--- src/rtl/counter_bcd_pkg.sv ---
// Shared BCD types and elaboration-time helpers for the multi-digit BCD counters.
package counter_bcd_pkg;

   localparam int BCD_DIGIT_W    = 4;
   localparam int BCD_MAX_DIGITS = 8;
   localparam int BCD_MAX_W      = BCD_DIGIT_W * BCD_MAX_DIGITS;

   typedef logic [BCD_DIGIT_W-1:0] bcd_digit_t;
   typedef logic [BCD_MAX_W-1:0]   bcd_vec_t;

   function automatic bcd_vec_t to_bcd(input int value, input int digits);
      bcd_vec_t r = '0;
      int       v = value;
      for (int i = 0; i < BCD_MAX_DIGITS; i++) begin
         if (i < digits) begin
            r[i*BCD_DIGIT_W +: BCD_DIGIT_W] = bcd_digit_t'(v % 10);
            v = v / 10;
         end
      end
      return r;
   endfunction

   function automatic logic bcd_valid(input bcd_vec_t v);
      logic ok = 1'b1;
      for (int i = 0; i < BCD_MAX_DIGITS; i++) begin
         if (v[i*BCD_DIGIT_W +: BCD_DIGIT_W] > 4'd9) ok = 1'b0;
      end
      return ok;
   endfunction

endpackage

--- src/rtl/bcd_digit_step.sv ---
// One BCD digit of the up/down chain; purely combinational, zero latency.
// cout is carry out when counting up and borrow out when counting down.
module bcd_digit_step
   import counter_bcd_pkg::*;
(
   input  logic [BCD_DIGIT_W-1:0] digit,
   input  logic                   cin,
   input  logic                   up_dn,
   output logic [BCD_DIGIT_W-1:0] digit_nxt,
   output logic                   cout
);

   always_comb begin
      digit_nxt = digit;
      cout      = 1'b0;
      if (cin) begin
         if (up_dn) begin
            if (digit >= 4'd9) begin
               digit_nxt = 4'd0;
               cout      = 1'b1;
            end else begin
               digit_nxt = digit + 4'd1;
            end
         end else begin
            if (digit == 4'd0) begin
               digit_nxt = 4'd9;
               cout      = 1'b1;
            end else begin
               digit_nxt = digit - 4'd1;
            end
         end
      end
   end

endmodule

--- src/rtl/counter_bcd_multi.sv ---
// Multi-digit BCD up/down counter (0..MAX_VAL) with checked load; count/wrap/load_err one
// falling edge after inputs, tc combinational. No backpressure: steps on every enabled edge.
module counter_bcd_multi
   import counter_bcd_pkg::*;
#(
   parameter int DIGITS  = 4,
   parameter int MAX_VAL = 9999
) (
   input  logic                          clk,
   input  logic                          reset,
   input  logic                          enable,
   input  logic                          up_dn,
   input  logic                          load,
   input  logic [BCD_DIGIT_W*DIGITS-1:0] load_val,
   output logic [BCD_DIGIT_W*DIGITS-1:0] count,
   output logic                          tc,
   output logic                          wrap,
   output logic                          load_err
);

   localparam int W = BCD_DIGIT_W * DIGITS;

   if (DIGITS < 1 || DIGITS > BCD_MAX_DIGITS) begin : g_bad_digits
      $error("counter_bcd_multi: DIGITS out of range");
   end
   if (MAX_VAL < 1 || MAX_VAL > (10 ** DIGITS) - 1) begin : g_bad_max
      $error("counter_bcd_multi: MAX_VAL out of range for DIGITS");
   end

   localparam bcd_vec_t       MAX_BCD_FULL = to_bcd(MAX_VAL, DIGITS);
   localparam logic [W-1:0]   MAX_BCD      = MAX_BCD_FULL[W-1:0];

   logic [W-1:0]  count_q, count_d, step_val;
   logic          wrap_q, wrap_d, load_err_q, load_err_d;
   logic [DIGITS:0] chain;
   bcd_vec_t      count_ext, load_ext;
   logic          at_max, at_zero, count_ok, load_ok, wrap_now;

   assign chain[0] = 1'b1;

   for (genvar i = 0; i < DIGITS; i++) begin : g_digit
      bcd_digit_step u_step (
         .digit     (count_q[i*BCD_DIGIT_W +: BCD_DIGIT_W]),
         .cin       (chain[i]),
         .up_dn     (up_dn),
         .digit_nxt (step_val[i*BCD_DIGIT_W +: BCD_DIGIT_W]),
         .cout      (chain[i+1])
      );
   end

   always_comb begin
      count_ext         = '0;
      count_ext[W-1:0]  = count_q;
      load_ext          = '0;
      load_ext[W-1:0]   = load_val;
   end

   assign at_max   = (count_q == MAX_BCD);
   assign at_zero  = (count_q == '0);
   // Once every nibble is a legal digit, unsigned compare of packed BCD equals decimal compare.
   assign count_ok = bcd_valid(count_ext) && (count_q <= MAX_BCD);
   assign load_ok  = bcd_valid(load_ext) && (load_val <= MAX_BCD);
   // Chain overflow only fires at all-nines / all-zeros, both already wrap points.
   assign wrap_now = ~count_ok | chain[DIGITS] | (up_dn ? at_max : at_zero);

   assign tc = enable & ~load & ~reset & (up_dn ? at_max : at_zero);

   always_comb begin
      count_d    = count_q;
      wrap_d     = 1'b0;
      load_err_d = 1'b0;
      if (reset) begin
         count_d = '0;
      end else if (load) begin
         if (load_ok) count_d    = load_val;
         else         load_err_d = 1'b1;
      end else if (enable) begin
         if (wrap_now) begin
            count_d = up_dn ? '0 : MAX_BCD;
            wrap_d  = 1'b1;
         end else begin
            count_d = step_val;
         end
      end
   end

   always_ff @(negedge clk) begin
      count_q    <= count_d;
      wrap_q     <= wrap_d;
      load_err_q <= load_err_d;
   end

   assign count    = count_q;
   assign wrap     = wrap_q;
   assign load_err = load_err_q;

endmodule
--- config.mk ---
export PLATFORM = asap7
export DESIGN_NAME = counter_bcd_multi
export DESIGN_NICKNAME = d
export VERILOG_FILES = /design/src/rtl/counter_bcd_pkg.sv /design/src/rtl/bcd_digit_step.sv /design/src/rtl/counter_bcd_multi.sv
export SDC_FILE = /design/constraint.sdc
export NUM_CORES = 1
export LEC_CHECK = 0
export BUFFER_PORTS_ARGS = -buffer_cell BUFx4_ASAP7_75t_R
export CORE_MARGIN = 2
export CORE_UTILIZATION = 50
export CORNER = TC
export CTS_CLUSTER_DIAMETER = 25
export DETAILED_ROUTE_END_ITERATION = 8
export PLACE_DENSITY_LB_ADDON = 0.3
export SYNTH_ARGS = -nofsm -noshare
export SYNTH_HDL_FRONTEND = slang
export SYNTH_HIERARCHICAL = 1
export SYNTH_MINIMUM_KEEP_SIZE = 0
export SYNTH_SLANG_ARGS = --single-unit
--- constraint.sdc ---
# times in ps, capacitances in fF
create_clock -name clk -period 645 [get_ports clk]
set_input_delay 32.25 -clock clk [delete_from_list [all_inputs] [get_ports clk]]
set_output_delay 32.25 -clock clk [all_outputs]
set_load 0.5 [all_outputs]
== After elaboration in Yosys (flattened, before gate mapping) ==
Index checks and enable logic that the tools add are counted.

* Register bits after elaboration: 18
* Output and inout bits: 19
* Word-level logic and storage cells: 102

* Add/sub/neg operators: 8
* Order comparisons: 14
* Eq/ne operators: 2
* Multiplexer cells: 46
* Bitwise gates (word level): 9
* Reduce and logical (&&, ||, !) cells: 17

{| class="wikitable"
|+ Operators by type and width
! cell !! number
|-
| two-way mux 16 bit || 5
|-
| two-way mux 4 bit || 15
|-
| greater-than comparator 4 bit, second input constant || 8
|-
| <= comparator 16 bit, second input constant || 2
|-
| two-way mux 1 bit || 26
|-
| adder 4 x 1 -> 4 bit, second input constant || 4
|-
| equality test 16 bit, second input constant || 1
|-
| >= comparator 4 bit, second input constant || 4
|-
| logical NOT 16 bit || 1
|-
| logical NOT 4 bit || 4
|-
| subtractor 4 x 1 -> 4 bit, second input constant || 4
|-
| AND reduction 3 bit || 3
|-
| nonzero test 3 bit || 3
|-
| NOT 1 bit || 4
|-
| bitwise AND 1 bit || 3
|-
| OR reduction 3 bit || 1
|-
| logical AND 1 bit || 2
|-
| != test 2 x 1 -> 1 bit, second input constant || 1
|-
| bitwise OR 1 bit || 2
|-
| AND reduction 2 bit || 1
|-
| nonzero test 2 bit || 1
|-
| OR reduction 2 bit || 1
|}

== Depth between registers and ports, before layout ==
Gate-level depths: netlist (run 1).

* Depth in word-level cells: 12
* Mapped depth: 18
* Depth with buffers taken out: 13

== By module ==
The synthesis (run 1) kept the hierarchy.

{| class="wikitable"
|+ Modules (own cells, without submodules)
! module !! times used !! cells each !! area an instance (um^2) !! seq. area each (um^2)
|-
| counter_bcd_multi || 1 || 134 || 16.213 || 5.249
|-
| bcd_digit_step || 4 || 39 || 3.805 || 0.000
|}

==> tab_implementation.tex, run 1 <==
\begin{tabular}{lr}
\hline
Metric & Value \\
\hline
\multicolumn{2}{l}{\textbf{Floorplanning}} \\
\quad Die Y-Extent & 11.93 um \\
\quad Die Outline Area & 142.3 sq um \\
\quad Initial standard-cell utilization of the core & 53.10\% \\
\quad Number of I/O pins & 40 \\
\quad Die width & 11.93 um \\
\quad Core outline area & 59.19 sq um \\
\quad Standard-cell rows & 28 \\
\multicolumn{2}{l}{\textbf{Drt}} \\
\quad Number of design-rule violations left by the first detailed-router iteration & 113 \\
\quad Number of vias in the routed layout & 3006 \\
\quad TritonRoute pass-1 iters & 5 \\
\quad M3 wire len & 376 um \\
\quad \# DRC & 0 \\
\quad Wirelength, routed & 800 um \\
\quad DRT antenna net count & 0 \\
\quad Avg Vias per Cell & 7.767 \\
\quad Routed length on M2 & 272 um \\
\quad WL/cell & 2.067 um \\
\quad Routed wire length on M4 & 117 um \\
\multicolumn{2}{l}{\textbf{GRT}} \\
\quad Total routing usage reported by global routing & 6.654\% \\
\quad Wire length of the first global-routing pass & 1.254 mm \\
\quad Via count of the first global-routing pass & 2677 \\
\quad GRT Residual Overflow & 0 \\
\quad Maximum number of pins on one net before global-route repair & 26 \\
\multicolumn{2}{l}{\textbf{Placement}} \\
\quad GPL Wtd Cong & 0.6029 \\
\quad Final HPWL DP & 600.6 um \\
\quad Placement-stage cell area & 35.59 sq um \\
\quad Buffers added on ports & 39 \\
\quad Pre-CTS setup slack & -22.20 ps \\
\multicolumn{2}{l}{\textbf{Flow run}} \\
\quad Max-cap violations & 0 \\
\multicolumn{2}{l}{\textbf{Worst setup path}} \\
\quad Crit path max-delay family & simple AND/OR/NAND/NOR gates \\
\quad Req. time, crit path & 613 ps \\
\quad Category of the most critical setup path & reg -> out \\
\quad Type of element capturing the critical path & primary output \\
\quad Slowest cell on the critical path & DFFLQNx1 \\
\quad Worst-path fanout max & 3 \\
\quad Chain of cells forming the critical path & OR4x1 -> OR5x1 -> NOR2x1 -> AO21x1 -> AND4x1 -> BUFx4f \\
\quad Endpoint arrival time on the critical path & 607 ps \\
\quad Buf+Inv Stages, Crit Path & 1 \\
\quad Peak per-stage delay on the critical path & 71 ps \\
\quad Startpoint type of the worst setup path & flop \\
\multicolumn{2}{l}{\textbf{Yosys}} \\
\quad Number of different library cells in the post-synthesis netlist & 30 \\
\quad Cell type with the largest total area after synthesis & DFFLQNx1 \\
\quad Commonest cells in the synthesized netlist & INVx1, AND3x1, AO221x1, OR3x1 \\
\quad Flip-flop and latch count after synthesis & 18 \\
\quad Top area cells in the synthesized netlist & DFFLQNx1, AO221x1, AND3x1, INVx1, OAI21x1 \\
\quad Mapped Cells & 290 \\
\quad Leading cell type by number of instances after synthesis & INVx1 \\
\quad Sequential share of the synthesized area & 16.70\% \\
\quad Area of the mapped netlist & 31.43 sq um \\
\quad Number of synthesis warnings & 36 \\
\quad Async set-or-reset flop fraction in the synthesized netlist & 0\% \\
\quad Synthesized Nets & 311 \\
\quad Area fraction of the dominant cell type after synthesis & 16.70\% \\
\quad Per-instance average area after synthesis & 0.1084 sq um \\
\quad Ys flop type & DFFLQNx1 \\
\multicolumn{2}{l}{\textbf{Timing}} \\
\quad Max-slew headroom at the worst pin & 65.24\% \\
\quad Number of max-slew violations in the final report & 0 \\
\quad Pin slew with the least headroom to its limit & 111.2 ps \\
\quad Post-route setup slack & 5.910 ps \\
\quad Layout Skew & 2.927 ps \\
\quad Number of failing hold endpoints at the final stage & 0 \\
\quad Number of endpoints failing setup at the final stage & 0 \\
\quad Setup repair after global routing missed its margin & true \\
\multicolumn{2}{l}{\textbf{Clock tree}} \\
\quad Clock tree from TritonCTS & built \\
\quad Clk Tree Root Cell & BUFx2 \\
\quad \# H-tree levels & 1 \\
\quad Clock buffer depth & 2 \\
\quad CTS sink cnt & 18 \\
\quad Latest clock arrival within the worst-skew pair & 46 ps \\
\quad Register clock-pin slew on the reported worst setup and hold paths & 25 ps \\
\quad Number of buffers inserted by hold repair at cts & 0 \\
\quad Number of buffers created by CTS & 3 \\
\multicolumn{2}{l}{\textbf{Final layout}} \\
\quad Diode insertion count for antenna repair & 0 \\
\quad Signed area change from the synthesized netlist to the final layout & 15.63\% \\
\quad Layout Utilization & 61.40\% \\
\quad Final Instance Area & 36.35 sq um \\
\quad Ratio of cells with drive above 1 in the final layout & 35.35\% \\
\quad Final Net Count & 354 \\
\multicolumn{2}{l}{\textbf{Run status}} \\
\quad Run status & finished clean \\
\multicolumn{2}{l}{\textbf{Power and ir drop}} \\
\quad Lkg Pwr & 34.07 nW \\
\quad Largest vdd supply drop & 0.8576 mV \\
\quad Pwr per Cell Area & 3368 nW/um\^{}2 \\
\quad Sum of internal, switching and leakage power & 0.1224 mW \\
\multicolumn{2}{l}{\textbf{Worst hold path}} \\
\quad Hold Path Class & reg -> reg \\
\hline
\end{tabular}
-- metrics by stage --
step | std cells | hold slack [ps] | TNS, ps
finish | 387 | 90.19 | 0
global route | 387 | 94.56 | -0.3685
CTS | 387 | 87.82 | 0
detailed placement | 380 | 84.23 | -229.6
global placement | 380 | 83.89 | -163.4
floorplan | 290 | 78.94 | -925.5
-- tightest hold or removal path, cell delays in order, from the launching register on --
cell and delay, ps:
DFFLQNx1 62, OR3x1 21, OAI21x1 8
-- worst paths after layout --
| path | to | from | slack [ps] | depth (start not counted) |
|---|---|---|---|---|
| worst max-delay path | tc | count[15]$_SDFFE_NP0P_ | 6 | 6 |
| worst min-delay path | count[12]$_SDFFE_NP0P_ | count[12]$_SDFFE_NP0P_ | 90 | 2 |
| worst max register to register | count[10]$_SDFFE_NP0P_ | count[2]$_SDFFE_NP0P_ | 200 | 13 |
| worst min register to register | count[12]$_SDFFE_NP0P_ | count[12]$_SDFFE_NP0P_ | 90 | 2 |
-- final cells by class --
cell class,instances,area (sq um)
Tap cell,56,1.633
Timing Repair Buffer,57,5.570
Clock buffer,3,0.2187
Multi-Input combinational cell,197,21.04
Inverter,55,2.595
Tie cell,1,0.04374
Sequential cell,18,5.249
Fill cell,356,22.85
-- layout by cell type, fill, tap and decap left out --
cell	Yosys	final
NOR2x1	10	10
OAI22x1	1	1
BUFx4f	4	1
OR3x1	20	20
INVx2	5	5
TIEHIx1	1	1
AND3x1	32	32
AND5x1	2	1
OA21x2	14	14
INVx3	4	4
AND5x2	0	1
AO21x2	1	1
BUFx3	0	18
BUFx2	6	3
OR2x2	4	4
AND4x1	10	10
OR5x1	1	1
NAND2x1	2	2
OA211x2	13	13
AND3x2	4	4
AO21x1	18	18
DFFLQNx1	18	18
OAI21x1	16	16
OR4x1	2	2
AOI211x1	3	3
BUFx4	0	38
AO222x2	4	4
AO221x1	21	21
AO32x1	12	12
INVx1	46	46
AND2x2	7	7
-- routing by layer --
layer / vias up / part of all wire, % / track usage [%]
M3: 249 / 47 / 13.27
M6: 0 / 0 / 0
M1: 1163 / - / -
M7: - / 0 / 0
M2: 1560 / 34 / 15.01
M5: 0 / 4.3 / 1.644
M4: 34 / 15 / 2.229
-- what timing repair did --
action / CTS / global route
setup buffers: 6 / 0
gates resized for setup: 0 / 2
pin swaps: 2 / 3
setup endpoints to repair: 1 / 1
-- state kept, by name (all words and copies together), names as in the netlist --
register and flops:
count 16, load_err 1, wrap 1
-- where the power goes --
| group | leakage [nW] | switching (mW) | internal (mW) |
|---|---|---|---|
| Clock | 0.205 | 0.0101 | 0.00487 |
| Sequential | 4.04 | 0.00301 | 0.0367 |
| Combinational | 29.8 | 0.0345 | 0.0333 |
| Total | 34.1 | 0.0475 | 0.0749 |
-- cells by family (layout without fill, tap and decap cells) --
family | after synthesis | count (layout) | share of synthesized area (%)
other | 1 | 1 | 0.1391
DFF | 18 | 18 | 16.70
buffers and inverters | 74 | 115 | 16.79
and+or+nand+nor | 94 | 94 | 27.18
AOI/OAI and AO/OA | 103 | 103 | 39.19
(Power assumes the default switching activity.)
==> run 2: changes to the inputs <==
--- a/config.mk
+++ b/config.mk
@@ -11,7 +11,7 @@
 export CORNER = TC
 export CTS_CLUSTER_DIAMETER = 25
 export DETAILED_ROUTE_END_ITERATION = 8
-export PLACE_DENSITY_LB_ADDON = 0.3
+export PLACE_DENSITY = 0.73
 export SYNTH_ARGS = -nofsm -noshare
 export SYNTH_HDL_FRONTEND = slang
 export SYNTH_HIERARCHICAL = 1
==> run 2 against run 1 <==
Compared with the run above: the flow now finishes with violations (setup timing); routed wire length decreased by 2.4%; sequential power about the same; clock skew grew 0.36 ps; clock power grew 27%; cell area increased by 0.40%; sequential share of layout area is 0.058 points lower; final cell count increased by 0.52%; global-route usage down 0.17 points; utilization increased by 0.25 points; setup slack lost 8.0 ps; sequential cell count unchanged; register-to-register slack gained 2 ps; critical path type unchanged.
==> tab_implementation.tex, run 2 (synthesis results as in run 1) <==
\begin{tabular}{lr}
\hline
Metric & Value \\
\hline
\multicolumn{2}{l}{\textbf{Timing}} \\
\quad Number of max-slew violations in the final report & 0 \\
\quad Pin slew with the least headroom to its limit & 111.3 ps \\
\quad Max-slew headroom at the worst pin & 65.21\% \\
\quad Post-route setup slack & -2.074 ps \\
\quad Layout Skew & 3.291 ps \\
\quad Number of endpoints failing setup at the final stage & 1 \\
\quad Setup repair after global routing missed its margin & true \\
\quad Number of failing hold endpoints at the final stage & 0 \\
\multicolumn{2}{l}{\textbf{Clock tree}} \\
\quad CTS sink cnt & 18 \\
\quad Clock buffer depth & 2 \\
\quad \# H-tree levels & 1 \\
\quad Clock tree from TritonCTS & built \\
\quad Number of buffers created by CTS & 3 \\
\quad Clk Tree Root Cell & BUFx2 \\
\quad Register clock-pin slew on the reported worst setup and hold paths & 28 ps \\
\quad Latest clock arrival within the worst-skew pair & 48 ps \\
\multicolumn{2}{l}{\textbf{GRT}} \\
\quad Via count of the first global-routing pass & 2616 \\
\quad Total routing usage reported by global routing & 6.486\% \\
\quad Wire length of the first global-routing pass & 1.232 mm \\
\quad Maximum number of pins on one net before global-route repair & 19 \\
\quad GRT Residual Overflow & 0 \\
\multicolumn{2}{l}{\textbf{Flow run}} \\
\quad Max-cap violations & 0 \\
\multicolumn{2}{l}{\textbf{Placement}} \\
\quad Final HPWL DP & 598.6 um \\
\quad GPL Wtd Cong & 0.5684 \\
\quad Buffers added on ports & 39 \\
\multicolumn{2}{l}{\textbf{Final layout}} \\
\quad Signed area change from the synthesized netlist to the final layout & 16.10\% \\
\quad Leading cell types in the layout, fill and taps excluded & INVx1, BUFx4, AND3x1 \\
\quad Final Net Count & 355 \\
\quad Ratio of cells with drive above 1 in the final layout & 35.44\% \\
\quad Leading cell type in the layout, fill and taps excluded & INVx1 \\
\quad Diode insertion count for antenna repair & 0 \\
\quad Flip-flop count of the largest register after layout & 16 \\
\quad Layout Utilization & 61.65\% \\
\multicolumn{2}{l}{\textbf{Floorplanning}} \\
\quad Die Outline Area & 142.3 sq um \\
\quad Standard-cell rows & 28 \\
\quad Die Y-Extent & 11.93 um \\
\quad Die width & 11.93 um \\
\quad Number of I/O pins & 40 \\
\quad Core outline area & 59.19 sq um \\
\quad Initial standard-cell utilization of the core & 53.10\% \\
\multicolumn{2}{l}{\textbf{Drt}} \\
\quad M3 wire len & 375 um \\
\quad Avg Vias per Cell & 7.797 \\
\quad Topmost layer with routed signal wires & M5 \\
\quad TritonRoute pass-1 iters & 4 \\
\quad DRT antenna net count & 0 \\
\quad Routed length on M2 & 296 um \\
\quad Wirelength, routed & 781 um \\
\quad Number of design-rule violations left by the first detailed-router iteration & 153 \\
\quad Number of vias in the routed layout & 3033 \\
\quad Routed wire length on M4 & 95 um \\
\quad \# DRC & 0 \\
\quad WL/cell & 2.008 um \\
\multicolumn{2}{l}{\textbf{Worst setup path}} \\
\quad Slowest cell on the critical path & DFFLQNx1 \\
\quad Req. time, crit path & 613 ps \\
\quad Startpoint type of the worst setup path & flop \\
\quad Peak per-stage delay on the critical path & 74 ps \\
\quad Start point of the critical path & count[8]\$\_SDFFE\_NP0P\_ \\
\quad Worst-path fanout max & 4 \\
\quad Endpoint arrival time on the critical path & 615 ps \\
\quad Type of element capturing the critical path & primary output \\
\quad Worst reg2reg path startpoint & count[2]\$\_SDFFE\_NP0P\_ \\
\quad Chain of cells forming the critical path & OR4x1 -> OR5x1 -> NOR2x1 -> AO21x1 -> AND4x1 -> BUFx4f \\
\quad Category of the most critical setup path & reg -> out \\
\multicolumn{2}{l}{\textbf{Worst hold path}} \\
\quad Hold Path Class & reg -> reg \\
\quad Origin of the worst min-delay path & count[12]\$\_SDFFE\_NP0P\_ \\
\multicolumn{2}{l}{\textbf{Run status}} \\
\quad Violated checks & setup timing \\
\quad Run status & finished, violations left \\
\multicolumn{2}{l}{\textbf{Power and ir drop}} \\
\quad Largest vdd supply drop & 0.8829 mV \\
\quad Pwr per Cell Area & 3449 nW/um\^{}2 \\
\quad Sum of internal, switching and leakage power & 0.1259 mW \\
\quad Lkg Pwr & 34.55 nW \\
\hline
\end{tabular}
[run 2: changes by cell type in the layout (fill, tap and decap cells not counted)]
cell / change
AND5x1: +1
BUFx3: -1
BUFx6f: +2
AND5x2: -1
BUFx4f: +1
[run 2: repair_timing]
action | in CTS | in global routing
pin swaps | 3 | 1
gates cloned | 0 | 0
gates resized for setup | 1 | 0
setup buffers | 6 | 2
setup endpoints to repair | 1 | 1
hold buffers | 0 | 0
[run 2: metal layers]
| layer | vias to the layer above | track usage [%] |
|---|---|---|
| M1 | 1166 | - |
| M2 | 1598 | 15.58 |
| M3 | 247 | 12.88 |
| M4 | 22 | 1.943 |
| M5 | 0 | 0.8218 |
| M6 | 0 | 0 |
| M7 | - | 0 |
[run 2: path summary, 6_finish.rpt]
check / to / slack, ps / cells after the start
setup / recovery: tc / -2 / 6
hold / removal: count[12]$_SDFFE_NP0P_ / 90 / 2
setup reg to reg: count[10]$_SDFFE_NP0P_ / 202 / 13
hold reg to reg: count[12]$_SDFFE_NP0P_ / 90 / 2
[run 2: worst max-delay path: cells and delay by family (launching register included)]
family,cells,cell delay (ps)
flip-flops,1,74
buffers and inverters,1,19
AO/OA/AOI/OAI,1,18
AND/OR/NAND/NOR,4,134
[run 2: area by class of cell]
cell class | count | area (sq um)
Tap cell | 56 | 1.633
Sequential cell | 18 | 5.249
Clock buffer | 4 | 0.3353
Timing Repair Buffer | 58 | 5.774
Inverter | 55 | 2.595
Multi-Input combinational cell | 197 | 20.86
Tie cell | 1 | 0.04374
Fill cell | 344 | 22.70
[run 2: per-stage QoR]
step                      TNS (ps)  hold WS, ps  setup slack [ps]  std cells  area [sq um]
after floorplan             -925.5        78.94            -77.66        290         31.62
after global placement      -173.3        84.53            -19.52        377         35.44
after detailed placement    -219.7        85.92            -22.92        377         35.44
after CTS                   -3.546        89.90            -3.546        387         36.32
after global routing        -9.244        92.95            -9.244        389         36.49
final                       -2.074        89.78            -2.074        389         36.49
[run 2: report_power, final]
group,total [mW],internal [mW],switching [mW]
clock,0.0189,0.00763,0.0112
combinational,0.0675,0.0334,0.0340
sequential,0.0395,0.0366,0.00284
==> run 3: changes to the inputs <==
--- a/config.mk
+++ b/config.mk
@@ -5,7 +5,9 @@
 export SDC_FILE = /design/constraint.sdc
 export NUM_CORES = 1
 export LEC_CHECK = 0
+export ABC_AREA = 1
 export BUFFER_PORTS_ARGS = -buffer_cell BUFx4_ASAP7_75t_R
+export CAP_MARGIN = 20
 export CORE_MARGIN = 2
 export CORE_UTILIZATION = 50
 export CORNER = TC
==> run 3 against run 2 <==
Compared with the run above: the run now ends clean; non-clock buffer count is 7 higher; via count is 1.6% lower; first-iteration DRC count is 79% lower; largest cell class unchanged; highest routed layer unchanged; cell area is 21% higher; clock-buffer cell count stayed put; register-to-register slack worse by 27 ps; sequential cell count stayed put; synthesized area is 15% higher.
==> tab_implementation.tex, run 3 <==
\begin{tabular}{lr}
\hline
Metric & Value \\
\hline
\multicolumn{2}{l}{\textbf{Final layout}} \\
\quad Leading cell type in the layout, fill and taps excluded & INVx1 \\
\quad Final Net Count & 435 \\
\quad Diode insertion count for antenna repair & 0 \\
\quad Final Instance Area & 44.26 sq um \\
\quad Flip-flop count of the largest register after layout & 16 \\
\quad Ratio of cells with drive above 1 in the final layout & 26.88\% \\
\quad Leading cell types in the layout, fill and taps excluded & INVx1, OAI21x1, NOR2x1 \\
\quad Signed area change from the synthesized netlist to the final layout & 22.57\% \\
\multicolumn{2}{l}{\textbf{Clock tree}} \\
\quad Post-CTS setup repair buffer count & 0 \\
\quad Register clock-pin slew on the reported worst setup and hold paths & 26 ps \\
\quad Clock buffer depth & 2 \\
\quad Clock tree from TritonCTS & built \\
\quad CTS sink cnt & 18 \\
\quad Latest clock arrival within the worst-skew pair & 48 ps \\
\quad Number of buffers created by CTS & 3 \\
\quad \# H-tree levels & 1 \\
\quad Clk Tree Root Cell & BUFx2 \\
\multicolumn{2}{l}{\textbf{Drt}} \\
\quad TritonRoute pass-1 iters & 3 \\
\quad Avg Vias per Cell & 6.307 \\
\quad Number of vias in the routed layout & 2983 \\
\quad DRT antenna net count & 0 \\
\quad \# DRC & 0 \\
\quad Number of design-rule violations left by the first detailed-router iteration & 32 \\
\quad WL/cell & 1.662 um \\
\quad Wirelength, routed & 786 um \\
\multicolumn{2}{l}{\textbf{Worst setup path}} \\
\quad Worst-path fanout max & 8 \\
\quad Start point of the critical path & up\_dn \\
\quad Endpoint arrival time on the critical path & 342 ps \\
\quad Req. time, crit path & 356 ps \\
\quad Worst reg2reg path startpoint & count[1]\$\_SDFFE\_NP0P\_ \\
\quad Type of element capturing the critical path & flop \\
\quad Startpoint type of the worst setup path & primary input \\
\quad Category of the most critical setup path & in -> reg \\
\multicolumn{2}{l}{\textbf{Floorplanning}} \\
\quad Die Outline Area & 156.2 sq um \\
\quad Core outline area & 68.23 sq um \\
\quad Die Y-Extent & 12.50 um \\
\quad Standard-cell rows & 30 \\
\quad Initial standard-cell utilization of the core & 52.93\% \\
\quad Number of I/O pins & 40 \\
\quad Die width & 12.50 um \\
\multicolumn{2}{l}{\textbf{Yosys}} \\
\quad Area fraction of the dominant cell type after synthesis & 20.35\% \\
\quad Sequential share of the synthesized area & 14.53\% \\
\quad Synthesized Nets & 376 \\
\quad Async set-or-reset flop fraction in the synthesized netlist & 0\% \\
\quad Ys flop type & DFFLQNx1 \\
\quad Flip-flop and latch count after synthesis & 18 \\
\quad Per-instance average area after synthesis & 0.1017 sq um \\
\quad Commonest cells in the synthesized netlist & INVx1, OAI21x1, NOR2x1, AOI21x1, NAND2x1 \\
\quad Mapped Cells & 355 \\
\quad Cell type with the largest total area after synthesis & OAI21x1 \\
\quad Area of the mapped netlist & 36.12 sq um \\
\quad Number of synthesis warnings & 36 \\
\quad Number of different library cells in the post-synthesis netlist & 23 \\
\quad Leading cell type by number of instances after synthesis & INVx1 \\
\quad Top area cells in the synthesized netlist & OAI21x1, DFFLQNx1, NOR2x1, AOI21x1, INVx1 \\
\multicolumn{2}{l}{\textbf{Run status}} \\
\quad Run status & finished clean \\
\multicolumn{2}{l}{\textbf{Placement}} \\
\quad Placement-stage cell area & 43.80 sq um \\
\quad Final HPWL DP & 674.7 um \\
\quad Buffers added on ports & 39 \\
\quad GPL Wtd Cong & 0.5654 \\
\quad Pre-CTS setup slack & -38.23 ps \\
\multicolumn{2}{l}{\textbf{Timing}} \\
\quad Pin slew with the least headroom to its limit & 91.38 ps \\
\quad Layout Skew & 4.480 ps \\
\quad Number of failing hold endpoints at the final stage & 0 \\
\quad Number of endpoints failing setup at the final stage & 0 \\
\quad Post-route setup slack & 14.46 ps \\
\quad Number of max-slew violations in the final report & 0 \\
\quad Setup TNS Final & 0 ps \\
\quad Setup repair after global routing missed its margin & false \\
\quad Max-slew headroom at the worst pin & 71.44\% \\
\multicolumn{2}{l}{\textbf{Power and ir drop}} \\
\quad Fraction of power consumed by sequential logic & 27.3\% \\
\quad Internal Dissipation & 0.08030 mW \\
\quad Portion of total power attributed to combinational logic & 60.2\% \\
\quad Fraction of power spent switching nets & 46.31\% \\
\quad Clock network fraction of design power & 12.5\% \\
\quad Net switching component of the power & 0.06930 mW \\
\quad Pwr per Cell Area & 3381 nW/um\^{}2 \\
\quad Largest vdd supply drop & 0.9957 mV \\
\quad Sum of internal, switching and leakage power & 0.1496 mW \\
\quad Lkg Pwr & 36.66 nW \\
\multicolumn{2}{l}{\textbf{GRT}} \\
\quad Total routing usage reported by global routing & 6.354\% \\
\quad Via count of the first global-routing pass & 2784 \\
\quad Maximum number of pins on one net before global-route repair & 33 \\
\quad GRT Residual Overflow & 0 \\
\quad Wire length of the first global-routing pass & 1.307 mm \\
\multicolumn{2}{l}{\textbf{Worst hold path}} \\
\quad Hold Path Class & reg -> reg \\
\quad Origin of the worst min-delay path & count[4]\$\_SDFFE\_NP0P\_ \\
\multicolumn{2}{l}{\textbf{Flow run}} \\
\quad Max-cap violations & 0 \\
\hline
\end{tabular}
==> run 3: changes by cell type in the layout (fill, tap and decap cells not counted), sizes merged, moves of 21 or more <==
cell / change
OAI21: +47
NOR2: +44
NAND2: +39
AOI21: +37
AND3: -28
INV: +23
AO221: -21
==> run 3: logic make-up after synthesis <==
group	Yosys count	share of synthesized area, %
DFF	18	14.53
other	1	0.1211
AOI/OAI and AO/OA	116	36.50
xor gates and xnor gates	4	1.776
and+or+nand+nor	127	34.76
buffers and inverters	89	12.31
==> run 3: per-layer routing <==
layer / share of wire [%] / wire, um / vias up / global-route usage [%]
M7: 0 / 0 / - / 0
M5: 2.4 / 19 / 0 / 1.174
M6: 0 / 0 / 0 / 0
M4: 9.8 / 77 / 21 / 2.108
M3: 47 / 367 / 143 / 12.50
M2: 41 / 322 / 1586 / 14.83
M1: - / - / 1233 / -
==> run 3: metrics by stage <==
stage          hold WS [ps]  utilization [%]  cells
2_1_floorplan         91.85                -    355
3_3_place_gp          96.95            64.19    469
3_5_place_dp          97.91            64.19    469
4_1_cts               97.44            64.68    473
5_1_grt               101.7            64.87    473
6_report              97.52            64.87    473
==> run 3: layout make-up <==
cell class	count	area [sq um]
multi-input cells	247	26.56
fillers	384	23.97
repair buffers	65	6.430
flip-flops and latches	18	5.249
inverters	78	3.893
well taps	60	1.750
clock buffers	4	0.3353
tie cells	1	0.04374
==> run 3: power by group through the flow <==
stage          logic [mW]  registers, mW  clock network [mW]
6_report           0.0901         0.0408              0.0187
5_1_grt            0.0948         0.0411              0.0202
4_1_cts            0.0902         0.0409              0.0188
3_5_place_dp       0.0900         0.0421                   0
3_3_place_gp       0.0893         0.0420                   0
2_1_floorplan      0.0698         0.0416                   0
==> run 3: critical path: stages <==
cell,delay (ps)
BUFx4,31
BUFx3,28
INVx1,16
AOI21x1,15
NOR3x1,29
INVx5,12
NOR3x2,19
INVx5,9
NOR3x1,16
AOI21x1,14
NAND3x1,20
INVx1,15
OAI21x1,14
BUFx6f,26
NOR2x1,14
OAI21x1,14
AOI21x1,11
==> run 3: final timing paths <==
check | to | slack, ps | cells after the start
setup / recovery | count[11]$_SDFFE_NP0P_ | 14 | 17
hold / removal | count[4]$_SDFFE_NP0P_ | 98 | 3
hold reg to reg | count[4]$_SDFFE_NP0P_ | 98 | 3
setup reg to reg | count[11]$_SDFFE_NP0P_ | 175 | 19
==> run 3: what timing repair did <==
action                     4_1_cts  5_1_grt
hold buffers                     0        0
setup endpoints to repair        0        4
resized for setup                0        1
